[src/rtl/ifetch.sv]
// Instruction fetch stage: issues one memory request at a time, holds the
// returned instruction for decode, and honours redirects from control.
// Optional feature: define IFETCH_STALL_EN to add a 'stall' input that
// freezes a presented instruction while stall=1.
module ifetch #(
    parameter int ADDR_W  = 8,
    parameter int INSTR_W = 16
) (
    input  logic               clk,
    input  logic               reset,
    output logic               imem_req,
    output logic [ADDR_W-1:0]  imem_addr,
    input  logic               imem_ack,
    input  logic [INSTR_W-1:0] imem_rdata,
    input  logic               redirect,
    input  logic [ADDR_W-1:0]  redirect_target,
    output logic [INSTR_W-1:0] instr,
    output logic [3:0]         op,
    output logic [ADDR_W-1:0]  pc,
    output logic               instr_valid,
    input  logic               instr_ready
`ifdef IFETCH_STALL_EN
    ,
    input  logic               stall
`endif
);

    // FETCH: request outstanding, HOLD: instruction presented,
    // FLUSH: request outstanding whose data will be thrown away
    typedef enum logic [1:0] {
        FETCH = 2'd0,
        HOLD  = 2'd1,
        FLUSH = 2'd2
    } state_t;

    localparam logic [ADDR_W-1:0] PC_STEP = {{(ADDR_W-1){1'b0}}, 1'b1};

    state_t              state, state_nxt;
    logic [ADDR_W-1:0]   fetch_pc, fetch_pc_nxt;
    logic [ADDR_W-1:0]   target, target_nxt;
    logic [INSTR_W-1:0]  instr_nxt;
    logic [ADDR_W-1:0]   pc_nxt;
    logic                hold_stall;

`ifdef IFETCH_STALL_EN
    assign hold_stall = stall;
`else
    assign hold_stall = 1'b0;
`endif

    // Handshake outputs come from the state; reset masks them immediately
    assign imem_req    = (state != HOLD) && !reset;
    assign imem_addr   = fetch_pc;
    assign instr_valid = (state == HOLD) && !reset;
    assign op          = instr[INSTR_W-1 -: 4];

    // Next-state and datapath updates for each fetch situation
    always_comb begin
        state_nxt    = state;
        fetch_pc_nxt = fetch_pc;
        target_nxt   = target;
        instr_nxt    = instr;
        pc_nxt       = pc;
        case (state)
            FETCH: begin
                if (imem_ack) begin
                    if (redirect) begin
                        fetch_pc_nxt = redirect_target;
                    end else begin
                        instr_nxt    = imem_rdata;
                        pc_nxt       = fetch_pc;
                        fetch_pc_nxt = fetch_pc + PC_STEP;
                        state_nxt    = HOLD;
                    end
                end else if (redirect) begin
                    target_nxt = redirect_target;
                    state_nxt  = FLUSH;
                end
            end
            FLUSH: begin
                if (imem_ack) begin
                    fetch_pc_nxt = redirect ? redirect_target : target;
                    state_nxt    = FETCH;
                end else if (redirect) begin
                    target_nxt = redirect_target;
                end
            end
            HOLD: begin
                if (redirect) begin
                    fetch_pc_nxt = redirect_target;
                    state_nxt    = FETCH;
                end else if (instr_ready && !hold_stall) begin
                    state_nxt = FETCH;
                end
            end
            default: begin
                state_nxt = FETCH;
            end
        endcase
    end

    // State and datapath registers with synchronous reset
    always_ff @(posedge clk) begin
        if (reset) begin
            state    <= FETCH;
            fetch_pc <= '0;
            target   <= '0;
            instr    <= '0;
            pc       <= '0;
        end else begin
            state    <= state_nxt;
            fetch_pc <= fetch_pc_nxt;
            target   <= target_nxt;
            instr    <= instr_nxt;
            pc       <= pc_nxt;
        end
    end

endmodule

[config.mk]
export PLATFORM = ihp-sg13g2
export DESIGN_NAME = ifetch
export DESIGN_NICKNAME = d
export VERILOG_FILES = /design/src/rtl/ifetch.sv
export SDC_FILE = /design/constraint.sdc
export NUM_CORES = 1
export LEC_CHECK = 0
export BUFFER_PORTS_ARGS = -buffer_cell sg13g2_buf_2
export CAP_MARGIN = 20
export CORE_MARGIN = 22
export CORE_UTILIZATION = 25
export CTS_CLUSTER_DIAMETER = 100
export CTS_CLUSTER_SIZE = 4
export DETAILED_ROUTE_END_ITERATION = 7
export PLACE_DENSITY_LB_ADDON = 0.1
export SYNTH_ARGS = -nofsm -noshare
export SYNTH_HDL_FRONTEND = slang
export SYNTH_SLANG_ARGS = --single-unit
[constraint.sdc]
create_clock -name clk -period 0.9 [get_ports clk]
set_input_delay 0.09 -clock clk [delete_from_list [all_inputs] [get_ports clk]]
set_output_delay 0.09 -clock clk [all_outputs]
set_load 0.02 [all_outputs]
Word-level counts from Yosys, hierarchy flattened
Index checks and enable logic that the tools add are counted.
Word-level totals
  bits of input ports: 29
  register bits: 42
  logic and storage cells: 40
Operators by class
  equal/unequal tests: 9
  bitwise logic cells: 2
  add/subtract/negate cells: 1
  reductions and logical operators: 10
  multiplexer cells: 13
Operators by type and width (count)
  $mux W8: 5
  $pmux W8 S3: 1
  $mux W2: 6
  $ne A3 B3 Y1 const B: 3
  $add A8 B1 Y8 const B: 1
  $reduce_and A4 Y1: 2
  $ne A2 B2 Y1 const B: 3
  $pmux W2 S3: 1
  $reduce_and A3 Y1: 1
  $reduce_bool A3 Y1: 1
  $eq A2 B1 Y1 const B: 1
  $eq A2 B2 Y1 const B: 1
  $logic_and A1 B1 Y1: 2
  $logic_not A2 Y1: 1
  $ne A2 B1 Y1 const B: 1
  $not A1 Y1: 2
  $reduce_and A2 Y1: 1
  $reduce_or A2 Y1: 1
  $logic_not A1 Y1: 1

Longest topological paths before layout
Gate-level depths: netlist of the first run.
  depth after elaboration: 4
  depth in mapped cells: 7
  mapped depth without buffers: 5

Least setup slack after synthesis of the first run
OpenSTA, ideal clock, no wires.
  kind: register -> register
  from: register fetch_pc[3], in the netlist imem_addr[3]
  to: register fetch_pc[7], in the netlist imem_addr[7]
  period minus slack after synthesis: 0.932 ns
  path buffers: 0
  cell stages (with the launch flop): 6
  required time: 0.781 ns
  arrival time: 0.813 ns
  path slack: -0.032 ns
  cells stage by stage: dfrbpq_1 and4_1 and3_1 nand4_1 nand2_1 nor2_1
On the way
  word-level cells in the longest chain between the ends: 4
Ends and longest elaborated chain
  start: declaration: line 39  | logic [ADDR_W-1:0] fetch_pc, fetch_pc_nxt;
  start signal: assignment: line 112  | fetch_pc <= fetch_pc_nxt;
  $add A8 B1 Y8: line 72  | fetch_pc_nxt = fetch_pc + PC_STEP;
  $mux W8: line 67  | if (redirect) begin
  $mux W8: line 66  | if (imem_ack) begin
  $pmux W8 S3: line 64  | case (state)
No other way between the ends. The select of a mux whose other input is x is not followed.
A chain may end at the register's enable or synchronous reset.

Final worst setup path of the first run
  from: register state[0]
  to: output instr_valid
On the way
  word-level cells in the longest chain between the ends: 2
Ends and longest elaborated chain
  start: declaration: line 38  | state_t state, state_nxt;
  start signal: assignment: line 111  | state <= state_nxt;
  $eq A2 B1 Y1: line 54  | assign instr_valid = (state == HOLD) && !reset;
  $logic_and A1 B1 Y1: line 54
  end: declaration: line 20  | output logic instr_valid,
No other way between the ends.

==> results.cfg, run 1 <==
[route]
vias = 2217
drt_iter0_markers = 47
drt_pass1_iterations = 4
wire_per_inst_um = 22.4
wl_mm = 10.1
drc = 0
wl_metal4_um = 15
metal2_length_mm = 5.33
wl_metal3_mm = 4.76
via_per_inst = 4.92
ant_nets = 0

[finish]
finalNetCount = 476
final_common_cell = buf_2
layout_common_cells = buf_2 (81), nand2_1 (50), tiehi (42)
diodes = 0
drive_gt1_share_pct = 36.6
final_area_sq_um = 6160
area_growth_pct = 39.3
finalNonFillerCells = 451

[yosys]
ys_seq_area_share_pct = 46.6
mappedNetlistArea_sq_um = 4420
synth_comb_area_leader = simple AND/OR/NAND/NOR gates
synthMuxAreaShare_pct = 0
synthSimpleGateAreaFrac_pct = 24.6
yosys.area_share.xor_xnor_pct = 1.31
ys_ff_latch = 42
avgSynthCellArea_sq_um = 16.2
synth_warnings = 1
synthDistinctLibCells = 34
syn_inst = 273
synth-compound-area-share_pct = 18.5
ys.flop_type = dfrbpq_1

[floorplan]
die_y_um = 177
core_sq_um = 17000
io_pins = 67
start_util_pct = 26.0
placementRows = 34
die_area_sq_um = 31300
die_x_um = 177
num_tap_cells = 0

[placement]
place_congestion = 0.499
dpl.cell_count = 410
post-dp-hpwl_mm = 7.97
placed_cell_area_sq_um = 5510
portBuffers = 66

[setup_path]
start_kind = register
criticalPathCategory = reg2out
critPathRequiredTime_ns = 0.81
cp-end-kind = output port
cp_max_fo = 2
arrival_ns = 0.89

[global_route]
grt_max_degree = 9
grt_pass1_wl_mm = 15.7
track_usage_pct = 4.55
antenna_found_initial = 0
grt_pass1_vias = 2455
grt_overflow = 0

[sta]
max_freq_mhz = 1020
fin_hold_ws_ns = 0.0304
worst_slew_pin_slew_ns = 0.194
final.min_clock_period_ns = 0.983
finalHoldViolCount = 0
relSlewSlack_pct = 92.3
drv_fanout = 0
final_max_slew_viol_count = 0
setup_tns_ns = -1.77
setup_viol = 33
finClkSkew_ns = 0.00999
grt_setup_unrepaired = true
fin_crit_sh_pct = 109
fin_ws_ns = -0.0826

[power]
ir_drop_mv = 16.0
leakage_nw = 710
powerDensity_nw_per_um2 = 690

[cts]
htreeDepth = 3
path_clk_slew_ns = 0.06
cts_root_buffer = buf_4
cts_inserted_buffers = 9
cts_tree = done
clock_path_buffers = 2
cts_sinks = 42
clock_latency_ns = 0.24

[hold_path]
min-delay-path-class = in2reg

[run]
timing.max_cap.violations = 0

[status]
violations = negative setup slack
status = finished with violations
[power by group]
group | switching, mW | internal (mW)
sequential | 0.0478 | 2.65
combinational | 0.349 | 0.324
clock | 0.494 | 0.389
total | 0.891 | 3.36
[layout make-up]
| class | count | area, sq um |
|---|---|---|
| clock buffers | 9 | 131 |
| flip-flops and latches | 42 | 2070 |
| multi-input cells | 199 | 1980 |
| repair buffers | 144 | 1590 |
| inverters | 9 | 49.0 |
| tie cells | 42 | 305 |
| fillers | 1137 | 10900 |
| clock inverters | 6 | 32.7 |
[cells in the mapped netlist, types with 5 or more instances]
library cell   n  area share (%)
buf_8          5             2.7
dfrbpq_1      42              47
and2_1         5             1.0
nor2_1        11             1.8
o21ai_1       21             4.3
nand2_2       21             5.2
buf_1          7             1.1
nand2_1       51             8.4
inv_1          9             1.1
a21oi_1       21             4.3
a221oi_1       6             2.0
a21oi_2       20             6.6
nor2b_1        8             1.6
nand2b_1       6             1.2
buf_2          6             1.2
[stage by stage]
stage / total power, mW / setup slack, ns / utilization [%]
after global placement: 3.32 / -0.0340 / 32.4
after global routing: 4.45 / -0.150 / 36.2
final: 4.25 / -0.0826 / 36.2
after floorplan: 3.09 / 0.0235 / -
after detailed placement: 3.32 / -0.0262 / 32.4
after CTS: 4.26 / -0.119 / 34.2
[timing repair]
action                                  in CTS  in global routing
gates resized for setup                     13                 12
endpoints found under the setup margin      28                 42
endpoints found under the hold margin        3                 14
setup buffers                                4                  6
pin swaps                                    5                  9
hold buffers                                 3                 14
[cells by family (layout without fill, tap and decap cells)]
| logic type | after synthesis | in the layout |
|---|---|---|
| other | 1 | 42 |
| buffers and inverters | 31 | 168 |
| XOR/XNOR | 4 | 4 |
| AO/OA/AOI/OAI | 73 | 73 |
| flip-flops | 42 | 42 |
| AND/OR/NAND/NOR | 122 | 122 |
[final timing paths]
| path | start | end | slack (ns) | cells past startpoint |
|---|---|---|---|---|
| setup / recovery | state[0] | instr_valid | -0.08 | 5 |
| hold / removal | redirect_target[4] | target[4] | 0.03 | 3 |
| setup reg to reg | state[0] | pc[4] | -0.07 | 7 |
| hold reg to reg | pc[2] | pc[2] | 0.30 | 2 |
[critical path: stages, from the launching register on]
cell	delay [ns]
dfrbpq_2	0.20
buf_2	0.07
nor2b_2	0.10
buf_2	0.08
nor2b_2	0.11
buf_8	0.09
[sequential cells by signal (all words and copies together), names as in the netlist]
signal,flops
pc,8
state,2
target,8
imem_addr,8
instr,16
[routing by layer]
layer | global-route usage [%] | part of all wire [%] | vias to the layer above
Metal1 | - | - | 1250
Metal2 | 10.7 | 53 | 965
Metal3 | 7.84 | 47 | 2
Metal4 | 0 | 0.15 | 0
Metal5 | 0 | 0 | -
No activity file was read; power rests on OpenSTA's default activity.
==> inputs of run 2 (changes only) <==
--- a/config.mk
+++ b/config.mk
@@ -6,4 +6,5 @@
 export NUM_CORES = 1
 export LEC_CHECK = 0
+export ABC_AREA = 1
 export BUFFER_PORTS_ARGS = -buffer_cell sg13g2_buf_2
 export CAP_MARGIN = 20
==> constraint.sdc (replaced) <==
create_clock -name clk -period 0.9 [get_ports clk]
set_input_delay 0.09 -clock clk [delete_from_list [all_inputs] [get_ports clk]]
set_output_delay 0.09 -clock clk [all_outputs]
set_load 0.005 [all_outputs]
==> results.cfg, run 2 <==
[status]
status = finished with violations
violations = negative setup slack

[power]
p_sw_mw = 0.904
power_frac_comb_pct = 16.9
p_clk_share_pct = 20.4
internal-power_mw = 3.48
switching_share_pct = 20.6
power_frac_seq_pct = 62.6
ir_drop_mv = 7.95
powerDensity_nw_per_um2 = 723
leakage_nw = 591

[setup_path]
cp_cell_sequence = nand3_1 -> nor3_2 -> buf_1 -> a21oi_1 -> o21ai_1 -> nand2_1 -> a21oi_2
critPathBufInv = 1
cpLargestDelayFamily = simple AND/OR/NAND/NOR gates
criticalPathCategory = reg2reg
critPathRequiredTime_ns = 1.01
cp_max_fo = 3
crit_slowest_cell = dfrbpq_2
cp-end-kind = register
arrival_ns = 1.17
start_kind = register
slowest_delay_ns = 0.20

[yosys]
ys_ff_latch = 42
synthDistinctLibCells = 24
avgSynthCellArea_sq_um = 14.7
syn_inst = 266
ys_seq_area_share_pct = 52.6
synth_most_common_cell = a21oi_1
ys.flop_type = dfrbpq_1
synth_area_leaders = dfrbpq_1 (53%), a21oi_1 (12%), o21ai_1 (11%)
mappedNetlistArea_sq_um = 3910
ys_top_cells_by_count = a21oi_1 (50), inv_1 (48), o21ai_1 (46)
synth_top_area_share_pct = 52.6
yosysTopAreaCell = dfrbpq_1
synth_warnings = 1

[cts]
path_clk_slew_ns = 0.05
clock_latency_ns = 0.24
cts_tree = done
cts_inserted_buffers = 9
clock_path_buffers = 2
cts_sinks = 42
htreeDepth = 3
cts_root_buffer = buf_4
hold_buffers = 0

[sta]
drv_fanout = 0
worst_slew_pin_slew_ns = 0.185
final.min_clock_period_ns = 1.06
setup_viol = 23
final_max_slew_viol_count = 0
finalHoldViolCount = 0
grt_setup_unrepaired = true
fin_ws_ns = -0.156
fin_crit_sh_pct = 117
finClkSkew_ns = 0.0110
max_freq_mhz = 947
relSlewSlack_pct = 92.6

[global_route]
grt_pass1_wl_mm = 14.9
antenna_found_initial = 0
grt_pass1_vias = 2378
grt_overflow = 0
track_usage_pct = 4.68
grt_max_degree = 9

[floorplan]
io_pins = 67
die_y_um = 169
die_x_um = 169
core_sq_um = 15100
start_util_pct = 25.9
num_tap_cells = 0
die_area_sq_um = 28600
placementRows = 32

[finish]
regMostFlops = instr
diodes = 0
largest_reg_flops = 16
drive_gt1_share_pct = 31.1
fillers = 1011
final_area_sq_um = 6070
finalNetCount = 481
utilization_pct = 40.2
area_growth_pct = 55.2
final_common_cell = buf_2
multi_input_area_sq_um = 1530
layout_common_cells = buf_2 (77), buf_1 (54), inv_1 (52)
seqCellArea_sq_um = 2070

[route]
wl_metal4_um = 144
wl_mm = 9.84
wire_per_inst_um = 21.5
drt_iter0_markers = 92
ant_nets = 0
vias = 2214
via_per_inst = 4.84
drc = 0
metal2_length_mm = 4.96
drt_pass1_iterations = 4
wl_metal3_mm = 4.74

[placement]
portBuffers = 66
place_ws_ns = -0.128
place_congestion = 0.497
post-dp-hpwl_mm = 7.59
placed_cell_area_sq_um = 5430

[run]
timing.max_cap.violations = 0

[hold_path]
min-delay-path-class = in2reg
## run 2: logic make-up after synthesis
group	synth area share, %
compound gates	26.6
buf+inv	10.8
flops	52.6
other cells	0.186
simple gates	9.84
## run 2: worst paths after layout
path                  startpoint      endpoint  slack [ns]  depth (start not counted)
setup / recovery    imem_addr[1]  imem_addr[6]       -0.16                          7
hold / removal    imem_rdata[15]     instr[15]        0.05                          3
hold reg to reg        instr[10]     instr[10]        0.29                          2
setup reg to reg    imem_addr[1]  imem_addr[6]       -0.16                          7
## run 2: stage by stage
step	power (mW)	hold slack (ns)	std cells	TNS, ns
final	4.39	0.0502	457	-0.896
after global routing	4.61	0.0302	457	-3.35
after CTS	4.35	0.0408	450	-0.723
after detailed placement	3.41	0.277	430	-1.56
after global placement	3.40	0.273	430	-0.767
after floorplan	3.05	0.151	307	-0.602
## run 2: power groups by stage
stage	logic, mW	clock network, mW	registers [mW]
2_1_floorplan	0.270	0	2.78
3_3_place_gp	0.626	0	2.78
3_5_place_dp	0.625	0	2.78
4_1_cts	0.652	0.952	2.75
5_1_grt	0.826	1.03	2.75
6_report	0.743	0.896	2.75
## run 2: what timing repair did
item / CTS / global route
resized for setup: 16 / 38
setup buffers: 4 / 8
endpoints found under the setup margin: 36 / 41
hold endpoints to repair: 0 / 0
pin swaps: 6 / 14
## run 2: metal layers
layer	global-route usage, %	up-vias	part of all wire [%]
Metal5	0	-	0
Metal4	0.0316	0	1.5
Metal3	8.07	16	48
Metal2	10.9	944	50
Metal1	-	1254	-
## run 2: layout make-up
cell class,count,area share [%]
clock buffers,10,2.27
clock inverters,6,0.538
inverters,51,4.96
multi-input cells,155,25.3
flip-flops and latches,42,34.1
tie cells,42,5.02
repair buffers,151,27.9
## run 2: worst register-to-register path, delay by kind of cell, from the launching register on
kind / cells / stage delay (ns)
compound gates: 3 / 0.25
buf+inv: 1 / 0.12
flops: 1 / 0.20
simple gates: 3 / 0.37
==> inputs of run 3 (changes only) <==
- ABC_AREA: 1 -> unset
==> results.cfg, run 3 (synthesized netlist as in run 1, its figures left out) <==
[status]
status = finished with violations
violations = negative setup slack

[floorplan]
die_y_um = 177
core_sq_um = 17000
die_area_sq_um = 31300
start_util_pct = 26.0
io_pins = 67
die_x_um = 177
placementRows = 34
num_tap_cells = 0

[power]
ir_drop_mv = 9.48
leakage_nw = 702
powerDensity_nw_per_um2 = 674

[route]
wl_mm = 10.0
via_per_inst = 4.86
drc = 0
wire_per_inst_um = 22.3
ant_nets = 0
drt_iter0_markers = 42
vias = 2184
drt_pass1_iterations = 4

[finish]
drive_gt1_share_pct = 39.6
regMostFlops = instr
area_growth_pct = 40.7
final_common_cell = buf_2
layout_common_cells = buf_2 (79), tiehi (42), nand2_1 (40), dfrbpq_1 (40), buf_1 (37)
largest_reg_flops = 16
final_area_sq_um = 6220
finalNetCount = 474
finalNonFillerCells = 449
diodes = 0

[global_route]
grt_pass1_wl_mm = 15.2
grt_max_degree = 9
grt_overflow = 0
grt_pass1_vias = 2438
track_usage_pct = 4.41
antenna_found_initial = 0

[sta]
setup_tns_ns = -0.546
final.min_clock_period_ns = 0.983
worst_slew_pin_slew_ns = 0.222
drv_fanout = 0
grt_setup_unrepaired = true
finClkSkew_ns = 0.00733
finalHoldViolCount = 0
fin_crit_sh_pct = 109
fin_ws_ns = -0.0830
setup_viol = 19
relSlewSlack_pct = 91.2
max_freq_mhz = 1020
final_max_slew_viol_count = 0

[run]
timing.max_cap.violations = 0

[setup_path]
cp-end-kind = register
critPathBufInv = 2
cp_cell_sequence = buf_2 -> buf_8 -> nand2b_2 -> nor3_2 -> nand4_1 -> nand2_1 -> nor2_1
cp_max_fo = 6
criticalPathCategory = reg2reg
slowest_delay_ns = 0.20
cpLargestDelayFamily = simple AND/OR/NAND/NOR gates
critPathRequiredTime_ns = 1.03
start_kind = register
crit_slowest_cell = dfrbpq_2
arrival_ns = 1.11

[placement]
dpl.cell_count = 411
portBuffers = 66
placed_cell_area_sq_um = 5590
place_congestion = 0.499
post-dp-hpwl_mm = 7.90

[cts]
htreeDepth = 3
cts_tree = done
clock_path_buffers = 2
cts_sinks = 42
path_clk_slew_ns = 0.05
cts_root_buffer = buf_4
cts_inserted_buffers = 9
clock_latency_ns = 0.23

[hold_path]
min-delay-path-class = in2reg
[run 3: cell count changes in the layout (fill, tap and decap cells not counted), moves of 5 or more]
cell           before  now
inv_1              52   15
nand2_2             4   32
a21oi_1            41   14
nand2_1            14   40
o21ai_1            46   21
a21oi_2             9   27
buf_1              54   37
dlygate4sd3_1       0   10
nor2b_1             1    6
[run 3: layout make-up]
class                      count  area (sq um)
sequential                    42          2060
clock buffer                   9           131
multi-input combinational    199          2070
clock inverter                 6          32.7
tie                           42           305
fill                        1153         10800
inverter                       9          49.0
timing repair buffer         142          1570
[run 3: power by group]
| part | internal, mW | switching (mW) | total [mW] |
|---|---|---|---|
| Sequential | 2.64 | 0.0464 | 2.69 |
| Clock | 0.388 | 0.467 | 0.855 |
| Combinational | 0.332 | 0.315 | 0.647 |
[run 3: timing repair]
action,CTS,global route
hold endpoints to repair,2,8
resized for setup,13,23
setup endpoints to repair,31,42
setup buffers,10,4
pin swaps,12,10
hold buffers,2,8
[run 3: worst reg2reg max path, delay by kind of cell (launching register included)]
family / cells / stage delay, ns
flip-flops: 1 / 0.20
AND/OR/NAND/NOR: 5 / 0.50
buffers and inverters: 2 / 0.17
[run 3: worst paths after layout]
kind | slack, ns | end | depth (start not counted) | from
setup / recovery | -0.08 | imem_addr[5] | 7 | state[0]
hold / removal | 0.02 | instr[8] | 3 | imem_rdata[8]
hold reg to reg | 0.30 | pc[2] | 2 | pc[2]
setup reg to reg | -0.08 | imem_addr[5] | 7 | state[0]
[run 3: metal layers]
| metal | up-vias | GRT usage [%] | routed length (um) |
|---|---|---|---|
| Metal4 | 0 | 0 | 25 |
| Metal2 | 925 | 10.3 | 5300 |
| Metal1 | 1251 | - | - |
| Metal3 | 8 | 7.66 | 4690 |
| Metal5 | - | 0 | 0 |
[run 3: metrics by stage]
stage	worst slack (ns)	hold slack [ns]	utilization, %	total power [mW]
detailed placement	-0.0528	0.260	32.8	3.29
global placement	-0.0550	0.259	32.8	3.29
floorplan	0.0306	0.151	-	3.04
finish	-0.0830	0.0205	36.5	4.19
CTS	-0.102	0.00111	34.9	4.22
global route	-0.150	0.000329	36.5	4.40
